Note: the PDK is modified. The flow below ran on ASAP7 with modified .lib files, in which the cells' delays, pin capacitances and power were randomly rescaled. The results are therefore not those of the original ASAP7. The other PDK files (.lef, .gds, wire RC) are unchanged.

<file path="config.mk">
export PLATFORM = asap7
export DESIGN_NAME = fifo_param_flags
export DESIGN_NICKNAME = d
export VERILOG_FILES = /design/src/rtl/fifo_param_flags_pkg.sv /design/src/rtl/fifo_ram_dp.sv /design/src/rtl/fifo_param_flags.sv
export SDC_FILE = /design/constraint.sdc
export NUM_CORES = 1
export LEC_CHECK = 0
export ABC_AREA = 0
export BC_NLDM_LIB_FILES = /design/modified/asap7sc7p5t_AO_RVT_FF_nldm_211120.lib /design/modified/asap7sc7p5t_INVBUF_RVT_FF_nldm_220122.lib /design/modified/asap7sc7p5t_OA_RVT_FF_nldm_211120.lib /design/modified/asap7sc7p5t_SIMPLE_RVT_FF_nldm_211120.lib /design/modified/asap7sc7p5t_SEQ_RVT_FF_nldm_220123.lib
export BUFFER_PORTS_ARGS = -buffer_cell BUFx4_ASAP7_75t_R
export CELL_PAD_IN_SITES_DETAIL_PLACEMENT = 1
export CELL_PAD_IN_SITES_GLOBAL_PLACEMENT = 1
export CORE_MARGIN = 0.5
export CORE_UTILIZATION = 45
export CORNER = BC
export CTS_BUF_LIST = BUFx8_ASAP7_75t_R
export DETAILED_ROUTE_END_ITERATION = 10
export PLACE_DENSITY_LB_ADDON = 0.3
export REMOVE_ABC_BUFFERS = 1
export SLEW_MARGIN = 20
export SYNTH_ARGS = -nofsm -noshare
export SYNTH_HDL_FRONTEND = slang
export SYNTH_SLANG_ARGS = --single-unit
</file>
<file path="constraint.sdc">
# times in ps, capacitances in fF
create_clock -name clk -period 240 [get_ports clk]
set_input_delay 24 -clock clk [delete_from_list [all_inputs] [get_ports clk]]
set_output_delay 24 -clock clk [all_outputs]
set_load 5 [all_outputs]
</file>
<file path="src/rtl/fifo_param_flags_pkg.sv">
// Shared defaults and helpers for the parametrised lane FIFO.
package fifo_param_flags_pkg;

    localparam int DEF_DATA_W = 8;
    localparam int DEF_ADDR_W = 2;

    // Number of storage entries addressed by a pointer of the given width.
    function automatic int depth_of(input int addr_w);
        return 1 << addr_w;
    endfunction

endpackage

</file>
<file path="src/rtl/fifo_ram_dp.sv">
// Dual-port storage: synchronous write, registered read. The array itself is
// never reset; only the read-data register is, so data_out starts at zero.
module fifo_ram_dp
    import fifo_param_flags_pkg::*;
#(
    parameter int DATA_W = DEF_DATA_W,
    parameter int ADDR_W = DEF_ADDR_W
) (
    input  logic              clk,
    input  logic              reset,
    input  logic              we,
    input  logic [ADDR_W-1:0] waddr,
    input  logic [DATA_W-1:0] wdata,
    input  logic              re,
    input  logic [ADDR_W-1:0] raddr,
    output logic [DATA_W-1:0] rdata
);

    localparam int DEPTH = depth_of(ADDR_W);

    logic [DATA_W-1:0] mem [DEPTH];

    // Storage write; no reset so it maps onto plain flops/RAM.
    always_ff @(posedge clk) begin
        if (we) begin
            mem[waddr] <= wdata;
        end
    end

    // Registered read; holds its value when no read is accepted.
    always_ff @(posedge clk or negedge reset) begin
        if (!reset) begin
            rdata <= '0;
        end else if (re) begin
            rdata <= mem[raddr];
        end
    end

endmodule

</file>
<file path="src/rtl/fifo_param_flags.sv">
// Lane-buffer FIFO: pointers, occupancy count, decoded flags, sticky errors.
// A read and write in the same cycle while full are both accepted because the
// read frees the slot the write lands in; the RAM read returns the old word.
module fifo_param_flags
    import fifo_param_flags_pkg::*;
#(
    parameter int DATA_W = DEF_DATA_W,
    parameter int ADDR_W = DEF_ADDR_W,
    parameter int AF_TH  = 3,
    parameter int AE_TH  = 1
) (
    input  logic              clk,
    input  logic              reset,
    input  logic              write,
    input  logic              read,
    input  logic [DATA_W-1:0] data_in,
    output logic [DATA_W-1:0] data_out,
    output logic              valid_out,
    output logic [ADDR_W:0]   fifo_count,
    output logic              full,
    output logic              empty,
    output logic              almost_full,
    output logic              almost_empty,
    output logic              overflow,
    output logic              underflow
);

    localparam int              CNT_W   = ADDR_W + 1;
    localparam int              DEPTH   = depth_of(ADDR_W);
    localparam logic [CNT_W-1:0] DEPTH_C = CNT_W'(DEPTH);
    localparam logic [CNT_W-1:0] AF_C    = CNT_W'(AF_TH);
    localparam logic [CNT_W-1:0] AE_C    = CNT_W'(AE_TH);

    logic [ADDR_W-1:0] wr_ptr;
    logic [ADDR_W-1:0] rd_ptr;
    logic              rd_acc;
    logic              wr_acc;

    // Flags decode straight from the registered count.
    always_comb begin
        full         = (fifo_count == DEPTH_C);
        empty        = (fifo_count == '0);
        almost_full  = (fifo_count >= AF_C);
        almost_empty = (fifo_count <= AE_C);
        rd_acc       = read & ~empty;
        wr_acc       = write & (~full | rd_acc);
    end

    // Pointer advance; ADDR_W-bit pointers wrap on their own.
    always_ff @(posedge clk or negedge reset) begin
        if (!reset) begin
            wr_ptr <= '0;
            rd_ptr <= '0;
        end else begin
            if (wr_acc) wr_ptr <= wr_ptr + 1'b1;
            if (rd_acc) rd_ptr <= rd_ptr + 1'b1;
        end
    end

    // Occupancy: simultaneous push and pop leave it unchanged.
    always_ff @(posedge clk or negedge reset) begin
        if (!reset) begin
            fifo_count <= '0;
        end else begin
            case ({wr_acc, rd_acc})
                2'b10:   fifo_count <= fifo_count + 1'b1;
                2'b01:   fifo_count <= fifo_count - 1'b1;
                default: fifo_count <= fifo_count;
            endcase
        end
    end

    // Read-valid strobe and sticky error flags; errors never gate traffic.
    always_ff @(posedge clk or negedge reset) begin
        if (!reset) begin
            valid_out <= 1'b0;
            overflow  <= 1'b0;
            underflow <= 1'b0;
        end else begin
            valid_out <= rd_acc;
            if (write && !wr_acc) overflow  <= 1'b1;
            if (read && empty)    underflow <= 1'b1;
        end
    end

    fifo_ram_dp #(
        .DATA_W (DATA_W),
        .ADDR_W (ADDR_W)
    ) u_ram (
        .clk   (clk),
        .reset (reset),
        .we    (wr_acc),
        .waddr (wr_ptr),
        .wdata (data_in),
        .re    (rd_acc),
        .raddr (rd_ptr),
        .rdata (data_out)
    );

endmodule

</file>
<file path="asap7_excerpts/config.mk">
# From asap7/config.mk (excerpt)
# A value set with ?= is a default, which the design's own settings replace.
export DONT_USE_CELLS          = *x1p*_ASAP7* *xp*_ASAP7*
export DONT_USE_CELLS          += SDF* ICG*
export MIN_ROUTING_LAYER       ?= M2
export MIN_CLK_ROUTING_LAYER   ?= M4
export MAX_ROUTING_LAYER       ?= M7
</file>
<file path="asap7_excerpts/tech.lef">
# From asap7/lef/asap7_tech_1x_201209.lef (excerpt)
LAYER M2
  TYPE ROUTING ;
  DIRECTION HORIZONTAL ;
  WIDTH 0.018 ;
  PITCH 0.045 0.036 ;
END M2
LAYER M3
  TYPE ROUTING ;
  DIRECTION VERTICAL ;
  PITCH 0.036 ;
  WIDTH 0.018 ;
END M3
LAYER M4
  TYPE ROUTING ;
  DIRECTION HORIZONTAL ;
  PITCH 0.048 ;
  WIDTH 0.024 ;
END M4
LAYER M5
  TYPE ROUTING ;
  DIRECTION VERTICAL ;
  PITCH 0.048 ;
  WIDTH 0.024 ;
END M5
LAYER M6
  TYPE ROUTING ;
  DIRECTION HORIZONTAL ;
  PITCH 0.064 ;
  WIDTH 0.032 ;
END M6
LAYER M7
  TYPE ROUTING ;
  DIRECTION VERTICAL ;
  PITCH 0.064 ;
  WIDTH 0.032 ;
  TYPE ROUTING ;
  DIRECTION VERTICAL ;
END M7
# From asap7/lef/asap7sc7p5t_28_R_1x_220121a.lef (excerpt)
SITE asap7sc7p5t
  CLASS CORE ;
  SIZE 0.054 BY 0.270 ;
END asap7sc7p5t
</file>
<file path="asap7_excerpts/setRC.tcl">
# From asap7/setRC.tcl (excerpt)
# Resistance in kohm and capacitance in fF, per um of wire. Final timing uses extracted values instead.
set_layer_rc -layer M2 -resistance 4.62311E-02 -capacitance 1.84542E-01
set_layer_rc -layer M3 -resistance 3.63251E-02 -capacitance 1.53955E-01
set_layer_rc -layer M4 -resistance 2.03083E-02 -capacitance 1.89434E-01
set_layer_rc -layer M5 -resistance 1.93005E-02 -capacitance 1.71593E-01
set_layer_rc -layer M6 -resistance 1.18619E-02 -capacitance 1.76146E-01
set_layer_rc -layer M7 -resistance 1.25311E-02 -capacitance 1.47030E-01
set_wire_rc -signal -resistance 3.23151E-02 -capacitance 1.73323E-01
set_wire_rc -clock -resistance 5.13971E-02 -capacitance 1.44549E-01
</file>
<file path="asap7_excerpts/modified/cells.lib">
/* Modified .lib (not the original ASAP7 values) */
/* An excerpt, not the whole library; the values are the modified ones that the flow read. Cells:
   for some kinds of gate, the type with the most instances after synthesis (run 1). Some cells of
   the worst setup path after synthesis (run 1) are included. Some of that path's arcs have their
   delay table, with only the index points near the path's slews and loads. The other tables are
   samples, cut to their first index points. Units and nominal conditions, the same in each file,
   are given once. Other cells, attributes and tables are omitted. */
/* /design/modified/asap7sc7p5t_AO_RVT_FF_nldm_211120.lib (modified) */
library (asap7sc7p5t_AO_RVT_FF_nldm_211120) {
  delay_model : table_lookup;
  capacitive_load_unit (1,ff);
  leakage_power_unit : "1pW";
  time_unit : "1ps";
  voltage_unit : "1V";
  input_threshold_pct_fall : 50;
  input_threshold_pct_rise : 50;
  nom_voltage : 0.77;
  output_threshold_pct_fall : 50;
  output_threshold_pct_rise : 50;
  slew_lower_threshold_pct_fall : 10;
  slew_lower_threshold_pct_rise : 10;
  slew_upper_threshold_pct_fall : 90;
  slew_upper_threshold_pct_rise : 90;
  lu_table_template (delay_template_7x7_x1) {
    variable_1 : input_net_transition;
    variable_2 : total_output_net_capacitance;
  }
  power_lut_template (power_template_7x7_x1) {
    variable_1 : input_transition_time;
    variable_2 : total_output_net_capacitance;
  }
  cell (AO21x1_ASAP7_75t_R) {
    area : 0.08748;
    leakage_power () {
      value : 63.1516;
    }
    pin (Y) {
      direction : output;
      function : "(A1 * A2) + (B)";
      internal_power () {
        related_pin : "B";
        when : "(!A1 * !A2)";
        rise_power (power_template_7x7_x1) {
          index_1 ("5, 10, 20");
          index_2 ("0.72, 1.44");
          values ( \
            "0.0884397, 0.0926003", \
            "0.0841932, 0.0876168", \
            "0.0817068, 0.0848102" \
          );
        }
      }
    }
    pin (A1) {
      direction : input;
      capacitance : 0.576607;
      rise_capacitance : 0.576607;
      fall_capacitance : 0.568785;
    }
    pin (A2) {
      direction : input;
      capacitance : 0.589781;
      rise_capacitance : 0.589781;
      fall_capacitance : 0.589621;
    }
    pin (B) {
      direction : input;
      capacitance : 0.590051;
      rise_capacitance : 0.582941;
      fall_capacitance : 0.590051;
    }
  }
  cell (AO21x2_ASAP7_75t_R) {
    area : 0.10206;
    pin (Y) {
      direction : output;
      function : "(A1 * A2) + (B)";
      timing () {
        related_pin : "A2";
        timing_sense : positive_unate;
        timing_type : combinational;
        cell_rise (delay_template_7x7_x1) {
          index_1 ("5, 10, 20");
          index_2 ("1.44, 2.88");
          values ( \
            "13.2618, 15.4914", \
            "14.5866, 16.7811", \
            "16.8766, 19.0943" \
          );
        }
      }
    }
    pin (A1) {
      direction : input;
      capacitance : 0.576261;
      rise_capacitance : 0.576261;
      fall_capacitance : 0.570004;
    }
    pin (A2) {
      direction : input;
      capacitance : 0.591069;
      rise_capacitance : 0.590998;
      fall_capacitance : 0.591069;
    }
    pin (B) {
      direction : input;
      capacitance : 0.591304;
      rise_capacitance : 0.584613;
      fall_capacitance : 0.591304;
    }
  }
}
/* /design/modified/asap7sc7p5t_INVBUF_RVT_FF_nldm_220122.lib (modified) */
library (asap7sc7p5t_INVBUF_RVT_FF_nldm_211120) {
  lu_table_template (delay_template_7x7_x1) {
    variable_1 : input_net_transition;
    variable_2 : total_output_net_capacitance;
  }
  cell (BUFx2_ASAP7_75t_R) {
    area : 0.0729;
    leakage_power () {
      value : 89.588;
    }
    pin (Y) {
      direction : output;
      function : "A";
    }
    pin (A) {
      direction : input;
      capacitance : 0.542419;
      rise_capacitance : 0.542419;
      fall_capacitance : 0.542104;
    }
  }
  cell (BUFx6f_ASAP7_75t_R) {
    area : 0.1458;
    pin (Y) {
      direction : output;
      function : "A";
      timing () {
        related_pin : "A";
        timing_sense : positive_unate;
        timing_type : combinational;
        cell_fall (delay_template_7x7_x1) {
          index_1 ("5, 10, 20, 40");
          index_2 ("11.52, 23.04");
          values ( \
            "11.7046, 15.2538", \
            "12.9539, 16.4959", \
            "15.1804, 18.7204", \
            "18.561, 22.1774" \
          );
        }
      }
    }
    pin (A) {
      direction : input;
      capacitance : 1.25317;
      rise_capacitance : 1.25317;
      fall_capacitance : 1.24984;
    }
  }
  cell (INVx1_ASAP7_75t_R) {
    area : 0.04374;
    leakage_power () {
      value : 26.7453;
    }
    pin (Y) {
      direction : output;
      function : "!A";
    }
    pin (A) {
      direction : input;
      capacitance : 0.690553;
      rise_capacitance : 0.690515;
      fall_capacitance : 0.690553;
    }
  }
  cell (INVx8_ASAP7_75t_R) {
    area : 0.1458;
    pin (Y) {
      direction : output;
      function : "!A";
      timing () {
        related_pin : "A";
        timing_sense : negative_unate;
        timing_type : combinational;
        cell_fall (delay_template_7x7_x1) {
          index_1 ("5, 10");
          index_2 ("5.76, 11.52");
          values ( \
            "4.59477, 6.27856", \
            "5.70222, 7.75165" \
          );
        }
      }
    }
    pin (A) {
      direction : input;
      capacitance : 5.1726;
      rise_capacitance : 5.1726;
      fall_capacitance : 5.16919;
    }
  }
}
/* /design/modified/asap7sc7p5t_OA_RVT_FF_nldm_211120.lib (modified) */
library (asap7sc7p5t_OA_RVT_FF_nldm_211120) {
  lu_table_template (delay_template_7x7_x1) {
    variable_1 : input_net_transition;
    variable_2 : total_output_net_capacitance;
  }
  power_lut_template (power_template_7x7_x1) {
    variable_1 : input_transition_time;
    variable_2 : total_output_net_capacitance;
  }
  cell (OA211x2_ASAP7_75t_R) {
    area : 0.11664;
    leakage_power () {
      value : 128.548;
    }
    pin (Y) {
      direction : output;
      function : "(A1 * B * C) + (A2 * B * C)";
      timing () {
        related_pin : "A1";
        timing_sense : positive_unate;
        timing_type : combinational;
        cell_rise (delay_template_7x7_x1) {
          index_1 ("5, 10");
          index_2 ("1.44, 2.88, 5.76");
          values ( \
            "11.809, 13.5685, 16.4746", \
            "12.675, 14.3762, 17.2962" \
          );
        }
      }
      internal_power () {
        related_pin : "C";
        when : "(!A1 * A2 * B)";
        rise_power (power_template_7x7_x1) {
          index_1 ("5, 10, 20");
          index_2 ("1.44, 2.88, 5.76");
          values ( \
            "0.193497, 0.198555, 0.206341", \
            "0.191702, 0.19659, 0.204442", \
            "0.189475, 0.193604, 0.196012" \
          );
        }
      }
    }
    pin (A1) {
      direction : input;
      capacitance : 0.492461;
      rise_capacitance : 0.488341;
      fall_capacitance : 0.492461;
    }
    pin (A2) {
      direction : input;
      capacitance : 0.519081;
      rise_capacitance : 0.518761;
      fall_capacitance : 0.519081;
    }
    pin (B) {
      direction : input;
      capacitance : 0.397685;
      rise_capacitance : 0.397685;
      fall_capacitance : 0.391565;
    }
    pin (C) {
      direction : input;
      capacitance : 0.407008;
      rise_capacitance : 0.407008;
      fall_capacitance : 0.399619;
    }
  }
}
/* /design/modified/asap7sc7p5t_SIMPLE_RVT_FF_nldm_211120.lib (modified) */
library (asap7sc7p5t_SIMPLE_RVT_FF_nldm_250407) {
  lu_table_template (delay_template_7x7) {
    variable_1 : input_net_transition;
    variable_2 : total_output_net_capacitance;
  }
  cell (AND3x1_ASAP7_75t_R) {
    area : 0.08748;
    cell_leakage_power : 37.3997;
    leakage_power () {
      value : 37.3997;
    }
    pin (Y) {
      direction : output;
      function : "(A * B * C)";
      timing () {
        related_pin : "A";
        timing_sense : positive_unate;
        timing_type : combinational;
        cell_rise (delay_template_7x7) {
          index_1 ("5, 10, 20");
          index_2 ("0.72, 1.44, 2.88");
          values ( \
            "13.6292, 15.8443, 19.6268", \
            "14.7158, 16.9186, 20.6951", \
            "16.8696, 19.0839, 22.8724" \
          );
        }
      }
    }
    pin (A) {
      direction : input;
      capacitance : 0.888518;
      rise_capacitance : 0.887294;
      fall_capacitance : 0.888518;
    }
    pin (B) {
      direction : input;
      capacitance : 0.832928;
      rise_capacitance : 0.832928;
      fall_capacitance : 0.817735;
    }
    pin (C) {
      direction : input;
      capacitance : 0.877767;
      rise_capacitance : 0.877767;
      fall_capacitance : 0.86153;
    }
  }
  cell (NAND2x1_ASAP7_75t_R) {
    area : 0.08748;
    cell_leakage_power : 69.3717;
    leakage_power () {
      value : 69.3717;
    }
    pin (Y) {
      direction : output;
      function : "(!A) + (!B)";
    }
    pin (A) {
      direction : input;
      capacitance : 1.15451;
      rise_capacitance : 1.15451;
      fall_capacitance : 1.11848;
    }
    pin (B) {
      direction : input;
      capacitance : 1.15619;
      rise_capacitance : 1.15447;
      fall_capacitance : 1.15619;
    }
  }
  cell (NAND2x2_ASAP7_75t_R) {
    area : 0.1458;
    pin (Y) {
      direction : output;
      function : "(!A) + (!B)";
      timing () {
        related_pin : "A";
        timing_sense : negative_unate;
        timing_type : combinational;
        cell_rise (delay_template_7x7) {
          index_1 ("5, 10, 20");
          index_2 ("1.44, 2.88, 5.76");
          values ( \
            "3.92814, 4.95713, 6.95451", \
            "4.7678, 5.80304, 7.81315", \
            "6.23485, 7.474, 9.57112" \
          );
        }
      }
    }
    pin (A) {
      direction : input;
      capacitance : 2.24603;
      rise_capacitance : 2.24603;
      fall_capacitance : 2.17872;
    }
    pin (B) {
      direction : input;
      capacitance : 2.37728;
      rise_capacitance : 2.37321;
      fall_capacitance : 2.37728;
    }
  }
  cell (NOR2x1_ASAP7_75t_R) {
    area : 0.08748;
    cell_leakage_power : 30.2761;
    leakage_power () {
      value : 30.2761;
    }
    pin (Y) {
      direction : output;
      function : "(!A * !B)";
      timing () {
        related_pin : "A";
        timing_sense : negative_unate;
        timing_type : combinational;
        cell_rise (delay_template_7x7) {
          index_1 ("5, 10, 20");
          index_2 ("0.72, 1.44, 2.88");
          values ( \
            "5.35426, 6.84497, 9.76061", \
            "6.316, 7.85429, 10.7845", \
            "7.55503, 9.38909, 12.645" \
          );
        }
      }
    }
    pin (A) {
      direction : input;
      capacitance : 1.04586;
      rise_capacitance : 1.01064;
      fall_capacitance : 1.04586;
    }
    pin (B) {
      direction : input;
      capacitance : 1.06002;
      rise_capacitance : 1.06002;
      fall_capacitance : 1.05814;
    }
  }
  cell (OR3x1_ASAP7_75t_R) {
    area : 0.08748;
    cell_leakage_power : 55.3331;
    leakage_power () {
      value : 55.3331;
    }
    pin (Y) {
      direction : output;
      function : "(A) + (B) + (C)";
    }
    pin (A) {
      direction : input;
      capacitance : 0.849804;
      rise_capacitance : 0.849804;
      fall_capacitance : 0.848207;
    }
    pin (B) {
      direction : input;
      capacitance : 0.797143;
      rise_capacitance : 0.781898;
      fall_capacitance : 0.797143;
    }
    pin (C) {
      direction : input;
      capacitance : 0.840148;
      rise_capacitance : 0.823112;
      fall_capacitance : 0.840148;
    }
  }
  cell (OR4x1_ASAP7_75t_R) {
    area : 0.10206;
    pin (Y) {
      direction : output;
      function : "(A) + (B) + (C) + (D)";
      timing () {
        related_pin : "C";
        timing_sense : positive_unate;
        timing_type : combinational;
        cell_fall (delay_template_7x7) {
          index_1 ("5, 10, 20");
          index_2 ("0.72, 1.44, 2.88");
          values ( \
            "20.509, 22.8726, 26.7302", \
            "21.2416, 23.5943, 27.4562", \
            "22.6905, 25.0403, 28.9025" \
          );
        }
      }
    }
    pin (A) {
      direction : input;
      capacitance : 0.854009;
      rise_capacitance : 0.854009;
      fall_capacitance : 0.851994;
    }
    pin (B) {
      direction : input;
      capacitance : 0.797739;
      rise_capacitance : 0.782787;
      fall_capacitance : 0.797739;
    }
    pin (C) {
      direction : input;
      capacitance : 0.796034;
      rise_capacitance : 0.779566;
      fall_capacitance : 0.796034;
    }
    pin (D) {
      direction : input;
      capacitance : 0.819576;
      rise_capacitance : 0.801671;
      fall_capacitance : 0.819576;
    }
  }
  cell (TIEHIx1_ASAP7_75t_R) {
    area : 0.04374;
    cell_leakage_power : 0.484314;
    leakage_power () {
      value : 0.484314;
    }
    pin (H) {
      direction : output;
      function : "1";
    }
  }
  cell (XNOR2x2_ASAP7_75t_R) {
    area : 0.16038;
    cell_leakage_power : 183.694;
    leakage_power () {
      value : 183.694;
    }
    pin (Y) {
      direction : output;
      function : "(A * B) + (!A * !B)";
      timing () {
        related_pin : "A";
        timing_sense : non_unate;
        timing_type : combinational;
        cell_rise (delay_template_7x7) {
          index_1 ("5, 10");
          index_2 ("1.44, 2.88");
          values ( \
            "15.7588, 17.4821", \
            "16.6369, 18.3643" \
          );
        }
      }
    }
    pin (A) {
      direction : input;
      capacitance : 1.41773;
      rise_capacitance : 1.40934;
      fall_capacitance : 1.41773;
    }
    pin (B) {
      direction : input;
      capacitance : 1.32879;
      rise_capacitance : 1.32879;
      fall_capacitance : 1.20286;
    }
  }
}
/* /design/modified/asap7sc7p5t_SEQ_RVT_FF_nldm_220123.lib (modified) */
library (asap7sc7p5t_SEQ_RVT_FF_nldm_220123) {
  lu_table_template (delay_template_7x7) {
    variable_1 : input_net_transition;
    variable_2 : total_output_net_capacitance;
  }
  power_lut_template (passive_power_template_7x1) {
    variable_1 : input_transition_time;
  }
  cell (DFFASRHQNx1_ASAP7_75t_R) {
    area : 0.37908;
    pin (QN) {
      direction : output;
      function : "IQN";
      timing () {
        related_pin : "CLK";
        timing_sense : non_unate;
        timing_type : rising_edge;
        cell_rise (delay_template_7x7) {
          index_1 ("5, 10");
          index_2 ("1.44, 2.88, 5.76");
          values ( \
            "33.1902, 37.9704, 45.9064", \
            "34.4408, 39.2234, 47.1577" \
          );
        }
      }
    }
    pin (CLK) {
      direction : input;
      capacitance : 0.49812;
      rise_capacitance : 0.49812;
      fall_capacitance : 0.497928;
    }
    pin (D) {
      direction : input;
      capacitance : 0.617195;
      rise_capacitance : 0.617195;
      fall_capacitance : 0.614306;
    }
    pin (RESETN) {
      direction : input;
      capacitance : 0.79488;
      rise_capacitance : 0.79488;
      fall_capacitance : 0.7923;
    }
    pin (SETN) {
      direction : input;
      capacitance : 1.15282;
      rise_capacitance : 1.15049;
      fall_capacitance : 1.15282;
    }
    ff (IQN,IQNN) {
      clear : "!SETN";
      clocked_on : "CLK";
      next_state : "!D";
      preset : "!RESETN";
    }
  }
  cell (DFFHQNx1_ASAP7_75t_R) {
    area : 0.2916;
    leakage_power () {
      value : 168.782;
    }
    pin (QN) {
      direction : output;
      function : "IQN";
    }
    pin (CLK) {
      direction : input;
      capacitance : 0.51679;
      rise_capacitance : 0.512275;
      fall_capacitance : 0.51679;
      internal_power () {
        when : "(!D * !QN)";
        fall_power (passive_power_template_7x1) {
          index_1 ("5, 10, 20");
          values ( \
            "0.656944, 0.651641, 0.646922" \
          );
        }
      }
    }
    pin (D) {
      direction : input;
      capacitance : 0.615136;
      rise_capacitance : 0.615136;
      fall_capacitance : 0.613063;
    }
    ff (IQN,IQNN) {
      clocked_on : "CLK";
      next_state : "!D";
    }
  }
}
</file>
Results with the modified .lib:
* Use of the excerpt's cells after synthesis (run 1)
Cells by type:
- INVx1 | number 42, area of all instances 1.837 um^2
- DFFHQNx1 | number 32, area of all instances 9.331 um^2
- AO21x1 | number 27, area of all instances 2.362 um^2
- OR3x1 | number 19, area of all instances 1.662 um^2
- DFFASRHQNx1 | number 18, area of all instances 6.823 um^2
- NAND2x1 | number 18, area of all instances 1.575 um^2
- OA211x2 | number 17, area of all instances 1.983 um^2
- AND3x1 | number 15, area of all instances 1.312 um^2
- BUFx2 | number 10, area of all instances 0.729 um^2
- XNOR2x2 | number 3, area of all instances 0.481 um^2
- BUFx6f | number 3, area of all instances 0.437 um^2
- AO21x2 | number 3, area of all instances 0.306 um^2
- OR4x1 | number 3, area of all instances 0.306 um^2
- NOR2x1 | number 2, area of all instances 0.175 um^2
- INVx8 | number 1, area of all instances 0.146 um^2
- NAND2x2 | number 1, area of all instances 0.146 um^2
- TIEHIx1 | number 1, area of all instances 0.044 um^2
- types not in the excerpt (13) | number 53, area of all instances 6.109 um^2
- all cells | number 268, area of all instances 35.765 um^2

* Slew, load and delay along the worst setup path after synthesis (run 1)
OpenSTA, ideal clock, no wires.
Start of the path: path type reg-to-reg, clock arrival at the launching flip-flop 0.0 ps
Arcs:
- DFFASRHQNx1 | arc CLK->QN, edge in and out rise->rise, slew at the input 0.0 ps, fanout 1, output load 2.45 fF, arc delay 35.3 ps
- BUFx12f | arc A->Y, edge in and out rise->rise, slew at the input 20.3 ps, fanout 9, output load 12.06 fF, arc delay 13.0 ps
- INVx8 | arc A->Y, edge in and out rise->fall, slew at the input 8.0 ps, fanout 6, output load 8.20 fF, arc delay 6.1 ps
- OR4x1 | arc C->Y, edge in and out fall->fall, slew at the input 7.4 ps, fanout 1, output load 1.25 fF, arc delay 22.6 ps
- BUFx6f | arc A->Y, edge in and out fall->fall, slew at the input 10.4 ps, fanout 10, output load 11.65 fF, arc delay 13.1 ps
- BUFx12f | arc A->Y, edge in and out fall->fall, slew at the input 9.7 ps, fanout 10, output load 11.55 fF, arc delay 11.3 ps
- NAND2x2 | arc A->Y, edge in and out fall->rise, slew at the input 6.9 ps, fanout 8, output load 4.72 fF, arc delay 6.6 ps
- AO21x2 | arc A2->Y, edge in and out rise->rise, slew at the input 9.8 ps, fanout 1, output load 0.62 fF, arc delay 13.3 ps
At the end point: data arrival time 121.2 ps, data required time 227.8 ps, setup slack 106.5 ps

Results with the modified .lib:
==> key figures, run 1 <==
Status
  – Status: complete, no violations

CTS
  – PostCTS Resize Cnt: 0
  – Clk pin slew, worst setup/hold paths: 10 ps
  – CTS buffer count: 5
  – Skew-Pair Late Insertion Delay: about 27 ps
  – H-Tree Level Count: 2
  – Root Buffer: BUFx8
  – Clock buffer depth: 2
  – CTS tree: built
  – # clock sinks: 50
  – # Post-CTS Setup Buffers: 0
  – Cts hold-fix bufs: 1

STA
  – Actual slew at the worst max-slew pin: between 70 and 80 ps
  – Tcrit/Tclk final: 77.08%
  – Clock skew: 1.827 ps
  – Fmax: 5406 MHz
  – Final hold viol count: 0
  – Fin Setup TNS: 0 ps
  – Final min period: 185.0 ps
  – Final worst slack: ~55 ps
  – Setup Viol. Count Final: 0
  – RSZ-0062 raised after global routing: false
  – Final count of pins violating max slew: 0
  – Rel. slew slack: 76.60%

Yosys
  – Synth Warn #: 1
  – Mean Syn Cell Area: ~0.13 sq um
  – Sequential area share after synthesis: 45.17%
  – Mapped Area: 35.77 sq um
  – Fraction of registers with async set/reset: a little over a third
  – Predominant post-synthesis flop cell: DFFHQNx1
  – Synth Register Bits: 50
  – Distinct cells, synth: 30
  – Synthesized instance count: 268

Die
  – FP Rows: 32
  – Die W: 9.914 um
  – Initial Util: 46.74%
  – Die Area: 98.29 sq um
  – I/O pins: 30
  – Die H: 9.914 um
  – Core area: 76.52 sq um

Global routing
  – Number of global-route vias before repair: 2152
  – Total grt overflow: 0
  – Largest net degree at the start of global routing: 29
  – Global-route wire length before repair: 994 um
  – Total GRT Usage: ~8%

Cells and area
  – Commonest non-fill, non-tap cell in the layout: INVx1
  – Post-route insts no fill: between 300 and 400
  – Share of cells above drive strength 1: a little under a third
  – Most frequent cells in the layout: 43 x INVx1, 32 x DFFHQNx1, 29 x BUFx4
  – Syn-to-layout area delta: 14.80%
  – Diode count: 0
  – Final net count: 322

Setup path
  – Crit path max fanout: 13
  – Setup crit start kind: flip-flop
  – FF-to-FF Start: fifo_count[0]
  – R2R Setup Slk: 55 ps
  – CP Capture Type: flip-flop
  – Critical path type: reg2reg
  – WP data arrival: 208 ps
  – Worst EP required: about 260 ps
  – Setup crit start: fifo_count[0]

Place
  – I/O Buffers: 29
  – Placement-stage worst setup slack: 59.04 ps
  – HPWL Detailed: 456.2 um
  – Placed instance count: 366
  – GPL Wtd Cong: 0.5396

Pwr
  – Max VDD drop: 7.982 mV
  – Pwr Density: 38070 nW/um^2
  – Clk network pwr share: 12.7%
  – Sw Pwr: 610.0 uW
  – Static leakage: approximately 0.022 uW
  – Sequential share of power: 40.0%
  – Combinational share of power: 47.4%
  – Switching part of the total: 39.03%
  – Cell-internal power: roughly 950 uW

Detailed routing
  – Vias: 2315
  – Routed wl M3: 272 um
  – Initial drt markers: 41
  – Final ANT Viol Nets: 0
  – Routed WL: between 500 and 600 um
  – WL M4: 33 um
  – Drt via density: 6.173
  – DRC Markers: 0
  – DRT Pass-1 Iters: 2
  – M2 wire length: 270 um
  – Wire per inst: roughly 1.6 um
  – Top Metal Used: M5

Job
  – Max Cap Viol: 0

Hold path
  – Worst hold path class: in2async
## metrics by stage
| step | total power, uW | area (sq um) | util [%] | hold WS [ps] |
|---|---|---|---|---|
| after floorplan | 1211 | 34.55 | - | 10.14 |
| after global placement | 1365 | 39.91 | 52.15 | 30.93 |
| after detailed placement | 1377 | 39.91 | 52.15 | 30.86 |
| after CTS | 1572 | 41.06 | 53.66 | 5.044 |
| after global routing | 1621 | 41.06 | 53.66 | 4.735 |
| final | 1563 | 41.06 | 53.66 | 4.072 |
## cells in the mapped netlist, types with 10 or more instances
| library cell | number | area share (%) |
|---|---|---|
| AND3x1 | 15 | 3.7 |
| AO21x1 | 27 | 6.6 |
| AOI21x1 | 16 | 5.2 |
| BUFx2 | 10 | 2.0 |
| DFFASRHQNx1 | 18 | 19 |
| DFFHQNx1 | 32 | 26 |
| INVx1 | 42 | 5.1 |
| NAND2x1 | 18 | 4.4 |
| OA211x2 | 17 | 5.5 |
| OA21x2 | 17 | 4.9 |
| OR3x1 | 19 | 4.6 |
## power by group through the flow
stage          sequential [uW]  clock (uW)  combinational (uW)
4_1_cts                    627         200                 745
2_1_floorplan              671           0                 541
6_report                   625         198                 740
3_3_place_gp               631           0                 734
3_5_place_dp               634           0                 743
5_1_grt                    633         210                 779
## cell type report
type / instances / area [sq um]
clock buffers: 5 / 0.8748
clock inverters: 3 / 0.2041
fillers: 559 / 35.46
inverters: 47 / 2.245
multi-input cells: 152 / 15.37
flip-flops and latches: 50 / 16.15
well taps: 64 / 1.866
tie cells: 18 / 0.7873
repair buffers: 36 / 3.558
## sequential cells by signal, summed over array words and instances (netlist names)
signal       flops
underflow        1
fifo_count       3
valid_out        1
overflow         1
wr_ptr           2
rd_ptr           2
u_ram.rdata      8
u_ram.mem       32
## routing by layer
metal,up-vias,GRT usage [%]
M5,0,1.851
M3,78,14.43
M1,949,-
M2,1268,19.91
M6,0,0
M4,20,1.905
M7,-,0
## final timing paths
kind	endpoint	cells after the start
max in group asynchronous	rd_ptr[0]	2
worst max register to register	u_ram.mem[0][6]	5
worst min-delay path	wr_ptr[1]	2
worst min register to register	u_ram.mem[3][7]	2
min in group clk	u_ram.mem[2][0]	2
worst max-delay path	u_ram.mem[0][6]	5
## logic make-up (layout without fill, tap and decap cells)
family          count (synthesis)  in the layout  synth area share, %
buf+inv                        65             91                11.74
other cells                     1             18               0.1223
xor+xnor                        5              5                2.242
simple gates                   63             63                16.27
flops                          50             50                45.17
compound gates                 84             84                24.46
## worst max-delay path, cell delays in order, from the launching register on
cell and delay, ps:
DFFASRHQNx1 58, INVx4 13, OR4x1 47, BUFx3 27, AND3x1 13, AO21x2 15
No activity file was read; power rests on OpenSTA's default activity.
==> run 2, diff against run 1 <==
- CORE_UTILIZATION: 45 -> 43
- clock period: 240 -> 160 ps (I/O delays scaled with it)
Results with the modified .lib:
==> run 2 against run 1 <==
  * Total power is 52% higher
  * Clock skew decreased by 0.084 ps
  * Register-to-register slack lost 45 ps
  * Combinational power increased by 54%
  * Hold slack gained 0.65 ps
  * Cell count is 2.1% higher
  * Setup slack lost 45 ps
  * Critical path type unchanged
  * Largest cell class unchanged
==> key figures, run 2 (synthesized netlist as in run 1, its figures left out) <==
Setup path
  – Cells on worst reg2reg path: 5
  – Worst EP required: 176 ps
  – Setup crit start kind: flip-flop
  – CP Capture Type: flip-flop
  – WP data arrival: roughly 170 ps
  – Crit path max fanout: 28
  – Critical path type: reg2reg

Hold path
  – Worst hold path class: in2reg
  – Hold-critical path depth: 2

STA
  – Clock skew: 1.744 ps
  – Final hold viol count: 0
  – RSZ-0062 raised after global routing: false
  – Rel. slew slack: 83.17%
  – Final worst slack: 10.18 ps
  – Final count of pins violating max slew: 0
  – Fmax: 6675 MHz
  – Tcrit/Tclk final: roughly 94%
  – Setup Viol. Count Final: 0
  – Final min period: 149.8 ps
  – Actual slew at the worst max-slew pin: 53.84 ps

Pwr
  – Tot Pwr: about 2400 uW
  – Static leakage: ~0.023 uW
  – Sw Pwr: roughly 900 uW
  – Clk network pwr share: about an eighth
  – Sequential share of power: 39.2%
  – Combinational share of power: 47.8%
  – Switching part of the total: a little under two fifths
  – Cell-internal power: 1465 uW
  – Max VDD drop: 10.92 mV
  – Pwr Density: between 50000 and 60000 nW/um^2

CTS
  – Root Buffer: BUFx8
  – # clock sinks: 50
  – H-Tree Level Count: 2
  – Skew-Pair Late Insertion Delay: roughly 27 ps
  – CTS buffer count: 5
  – Clk pin slew, worst setup/hold paths: 11 ps
  – Clock buffer depth: 2
  – CTS tree: built

Status
  – Status: complete, no violations

Global routing
  – Total GRT Usage: 7.914%
  – Global-route wire length before repair: 1016 um
  – Total grt overflow: 0
  – Number of global-route vias before repair: 2277
  – Largest net degree at the start of global routing: 29

Place
  – GPL Wtd Cong: 0.5155
  – HPWL Detailed: 465.9 um
  – I/O Buffers: 29
  – Placed instance count: 372
  – Placement-stage worst setup slack: 13.72 ps

Die
  – I/O pins: 30
  – Die H: 10.12 um
  – Initial Util: 44.25%
  – Die Area: a little over 100 sq um
  – Die W: 10.12 um
  – Core area: between 80 and 90 sq um
  – FP Rows: 33

Cells and area
  – Largest register FFs: 32
  – Diode count: 0
  – Biggest regs: u_ram.mem (32), u_ram.rdata (8), fifo_count (3)
  – Commonest non-fill, non-tap cell in the layout: INVx1
  – Post-route insts no fill: 383
  – Syn-to-layout area delta: 16.71%
  – Final net count: 328
  – Top reg by flops: u_ram.mem
  – Share of cells above drive strength 1: 31.55%
  – Most frequent cells in the layout: 43 x INVx1, 32 x DFFHQNx1, 29 x BUFx4

Detailed routing
  – Final ANT Viol Nets: 0
  – Routed WL: 615 um
  – DRC Markers: 0
  – M2 wire length: ~290 um
  – Initial drt markers: 48
  – DRT Pass-1 Iters: 2
  – Vias: roughly 2400
  – Wire per inst: 1.606 um
  – WL M4: about 37 um
  – Routed wl M3: 272 um
  – Drt via density: 6.193

Job
  – Max Cap Viol: 0
run 2: changes by cell type in the layout (fill, tap and decap cells not counted):
cell / delta
BUFx2: +2
BUFx3: +3
BUFx6f: +1
BUFx8: +1
INVx2: +1
INVx3: -1
INVx4: -1
run 2: worst paths after layout:
check,slack (ps),start,endpoint
max,10,fifo_count[1],wr_ptr[1]
min,5,data_in[1],u_ram.mem[2][1]
max reg2reg,10,fifo_count[1],wr_ptr[1]
min reg2reg,35,u_ram.mem[3][7],u_ram.mem[3][7]
max in group asynchronous,129,reset,fifo_count[0]
min in group asynchronous,5,reset,u_ram.rdata[1]
run 2: stage by stage:
| stage | utilization (%) | area (sq um) | hold slack [ps] | TNS (ps) |
|---|---|---|---|---|
| after CTS | 51.64 | 41.74 | 5.000 | 0 |
| after global routing | 51.64 | 41.74 | 4.323 | 0 |
| after detailed placement | 49.95 | 40.37 | 23.37 | 0 |
| final | 51.64 | 41.74 | 4.721 | 0 |
| after global placement | 49.95 | 40.37 | 23.12 | 0 |
| after floorplan | - | 34.55 | 2.139 | -1182 |
run 2: timing repair:
item / CTS / global route
hold buffers: 3 / 0
gates resized for setup: 0 / 0
setup buffers: 0 / 0
endpoints found under the hold margin: 18 / 0
run 2: per-layer routing:
metal  GRT usage [%]  vias up  part of all wire (%)
M2             19.56     1304                    47
M4             2.071       25                   6.0
M7                 0        -                     0
M1                 -      961                     -
M6                 0        0                     0
M5             2.446        0                   2.9
M3             14.76       82                    44
run 2: area by class of cell:
type | instances | area (sq um)
fillers | 571 | 39.09
flip-flops and latches | 50 | 16.15
multi-input cells | 152 | 15.37
repair buffers | 42 | 4.112
inverters | 47 | 2.245
well taps | 66 | 1.925
clock buffers | 6 | 1.050
tie cells | 18 | 0.7873
clock inverters | 2 | 0.1021
run 2: power by group through the flow:
stage | Clock (uW) | Combinational (uW) | Sequential [uW]
2_1_floorplan | 0 | 811 | 1010
3_5_place_dp | 0 | 1140 | 944
4_1_cts | 314 | 1140 | 933
5_1_grt | 325 | 1190 | 944
6_report | 309 | 1140 | 931
3_3_place_gp | 0 | 1120 | 941
run 2: worst max-delay path, stage by stage, from the launching register on:
cell and delay, ps:
DFFASRHQNx1 49, INVx8 8, OR4x1 23, BUFx6f 16
AND3x1 20, XNOR2x2 16
==> run 3, diff against run 2 <==
- CORE_ASPECT_RATIO: not set -> 0.7
Results with the modified .lib:
==> run 3 against run 2 <==
  * Critical path depth fell by 1
  * Register-to-register slack got worse by 3 ps
  * Utilization fell by 0.97 points
  * Flip-flop and latch count did not move
  * Routed wire length rose by 7.8%
  * Cell count fell by 2.3%
  * Setup slack got worse by 3.0 ps
  * Total power rose by 0.81%
  * First-iteration DRC count rose by 8.3%
  * Clock-buffer cell count did not move
  * Largest cell class unchanged
  * Largest power group unchanged
==> key figures, run 3 (synthesized netlist as in run 1, its figures left out) <==
Status
  – Status: complete, no violations

Detailed routing
  – Routed wl M3: 276 um
  – Drt via density: 6.540
  – Initial drt markers: 52
  – Final ANT Viol Nets: 0
  – Wire per inst: 1.773 um
  – M2 wire length: 325 um
  – Vias: 2446
  – WL M4: 46 um
  – DRC Markers: 0
  – DRT Pass-1 Iters: 2
  – Routed WL: 663 um

Setup path
  – Setup crit start kind: flip-flop
  – Slowest cell delay on critical path: between 40 and 50 ps
  – CP bufs+invs: 1
  – Crit-path slowest cell: DFFASRHQNx1
  – Crit path max fanout: 10
  – Worst path top cell family by delay: simple AND/OR/NAND/NOR gates
  – Critical path type: reg2reg
  – WP data arrival: about 180 ps
  – Worst path depth: 4
  – Cells on worst reg2reg path: 4
  – CP Capture Type: flip-flop
  – Worst EP required: 183 ps
  – Critical Path, Cell by Cell: BUFx3 > AND4x1 > NOR2x1 > OA21x2

Hold path
  – Worst hold path class: in2async

Global routing
  – Routing usage on M4: 2.119%
  – M2 Use GR: between 20% and 30%
  – Largest net degree at the start of global routing: 29
  – Global-route wire length before repair: 1065 um
  – Top Usage Layer GRT: M2
  – GR Util M3: 12.86%
  – Total GRT Usage: about 8.2%
  – Number of global-route vias before repair: roughly 2200
  – Total grt overflow: 0

CTS
  – H-Tree Level Count: 2
  – CTS buffer count: 5
  – # Post-CTS Setup Buffers: 0
  – Skew-Pair Late Insertion Delay: 27 ps
  – Clock buffer depth: 2
  – Clk pin slew, worst setup/hold paths: 11 ps
  – Root Buffer: BUFx8
  – # clock sinks: 50
  – PostCTS Resize Cnt: 0
  – CTS tree: built

Die
  – I/O pins: 30
  – Die H: 8.630 um
  – Die W: 11.90 um
  – Die Area: 102.7 sq um
  – FP Rows: 28
  – Core area: between 80 and 90 sq um
  – Initial Util: 43.59%

Pwr
  – Pwr Density: 57630 nW/um^2
  – Static leakage: 0.02300 uW
  – Max VDD drop: 18.17 mV
  – Tot Pwr: ~2400 uW

STA
  – Actual slew at the worst max-slew pin: 53.39 ps
  – Rel. slew slack: 83.31%
  – Final hold viol count: 0
  – Final min period: around 150 ps
  – Clock skew: about 1.5 ps
  – RSZ-0062 raised after global routing: false
  – Tcrit/Tclk final: 95.50%
  – Fin Setup TNS: 0 ps
  – Setup Viol. Count Final: 0
  – Final count of pins violating max slew: 0
  – Fmax: 6544 MHz

Place
  – GPL Wtd Cong: 0.5509
  – I/O Buffers: 29
  – HPWL Detailed: 486.1 um

Cells and area
  – Sequential Area: 16.15 sq um
  – Final net count: ~330
  – Largest register FFs: 32
  – Commonest non-fill, non-tap cell in the layout: INVx1
  – Most frequent cells in the layout: 42 x INVx1, 32 x DFFHQNx1, 29 x BUFx4
  – Biggest regs: u_ram.mem (32), u_ram.rdata (8), fifo_count (3)
  – Top reg by flops: u_ram.mem
  – Share of cells above drive strength 1: 32.08%
  – Combined area of the multi-input logic cells: ~15 sq um
  – # fillers: about 560
  – Syn-to-layout area delta: 16.27%
  – Diode count: 0

Job
  – Max Cap Viol: 0
[run 3: final cells by class]
type                            instances  area share (%)
Clock buffer                            6           2.525
Clock inverter                          2          0.3506
Sequential cell                        50           38.85
Inverter                               47           5.400
Tie cell                               18           1.893
Multi-Input combinational cell        152           36.96
Timing Repair Buffer                   43           10.10
Tap cell                               56           3.927
[run 3: worst paths after layout]
kind	endpoint	slack [ps]	from
min in group clk	u_ram.mem[1][6]	5	data_in[6]
hold / removal	u_ram.rdata[2]	2	reset
setup reg to reg	u_ram.mem[3][0]	7	fifo_count[1]
setup / recovery	u_ram.mem[3][0]	7	fifo_count[1]
max in group asynchronous	u_ram.rdata[6]	127	reset
hold reg to reg	u_ram.mem[3][7]	35	u_ram.mem[3][7]
[run 3: report_power, final]
part	switching (uW)	leakage, uW	internal [uW]
Sequential	154	0.00788	776
Combinational	617	0.0141	526
Clock	161	0.00102	163
Total	931	0.0230	1470
[run 3: timing repair]
item / CTS / global route
hold buffers: 3 / 0
setup endpoints to repair: 0 / 0
endpoints found under the hold margin: 18 / 0
[run 3: metrics by stage]
stage	util [%]	instance area (sq um)	hold WS [ps]	setup WS, ps	std cells
3_3_place_gp	48.95	40.17	23.08	13.04	363
2_1_floorplan	-	34.55	2.139	-52.34	267
5_1_grt	50.68	41.58	1.174	3.657	374
4_1_cts	50.68	41.58	0.8425	8.213	374
3_5_place_dp	48.95	40.17	22.91	10.42	363
6_report	50.68	41.58	1.868	7.195	374
[run 3: worst register-to-register path, stage by stage (launching register included)]
cell and delay (ps):
DFFASRHQNx1 48, BUFx3 19, AND4x1 40, NOR2x1 27
OA21x2 15
[run 3: routing by layer]
layer	up-vias	share of wire [%]
M1	963	-
M2	1346	49
M3	113	42
M4	24	6.9
M5	0	2.3
M6	0	0
M7	-	0
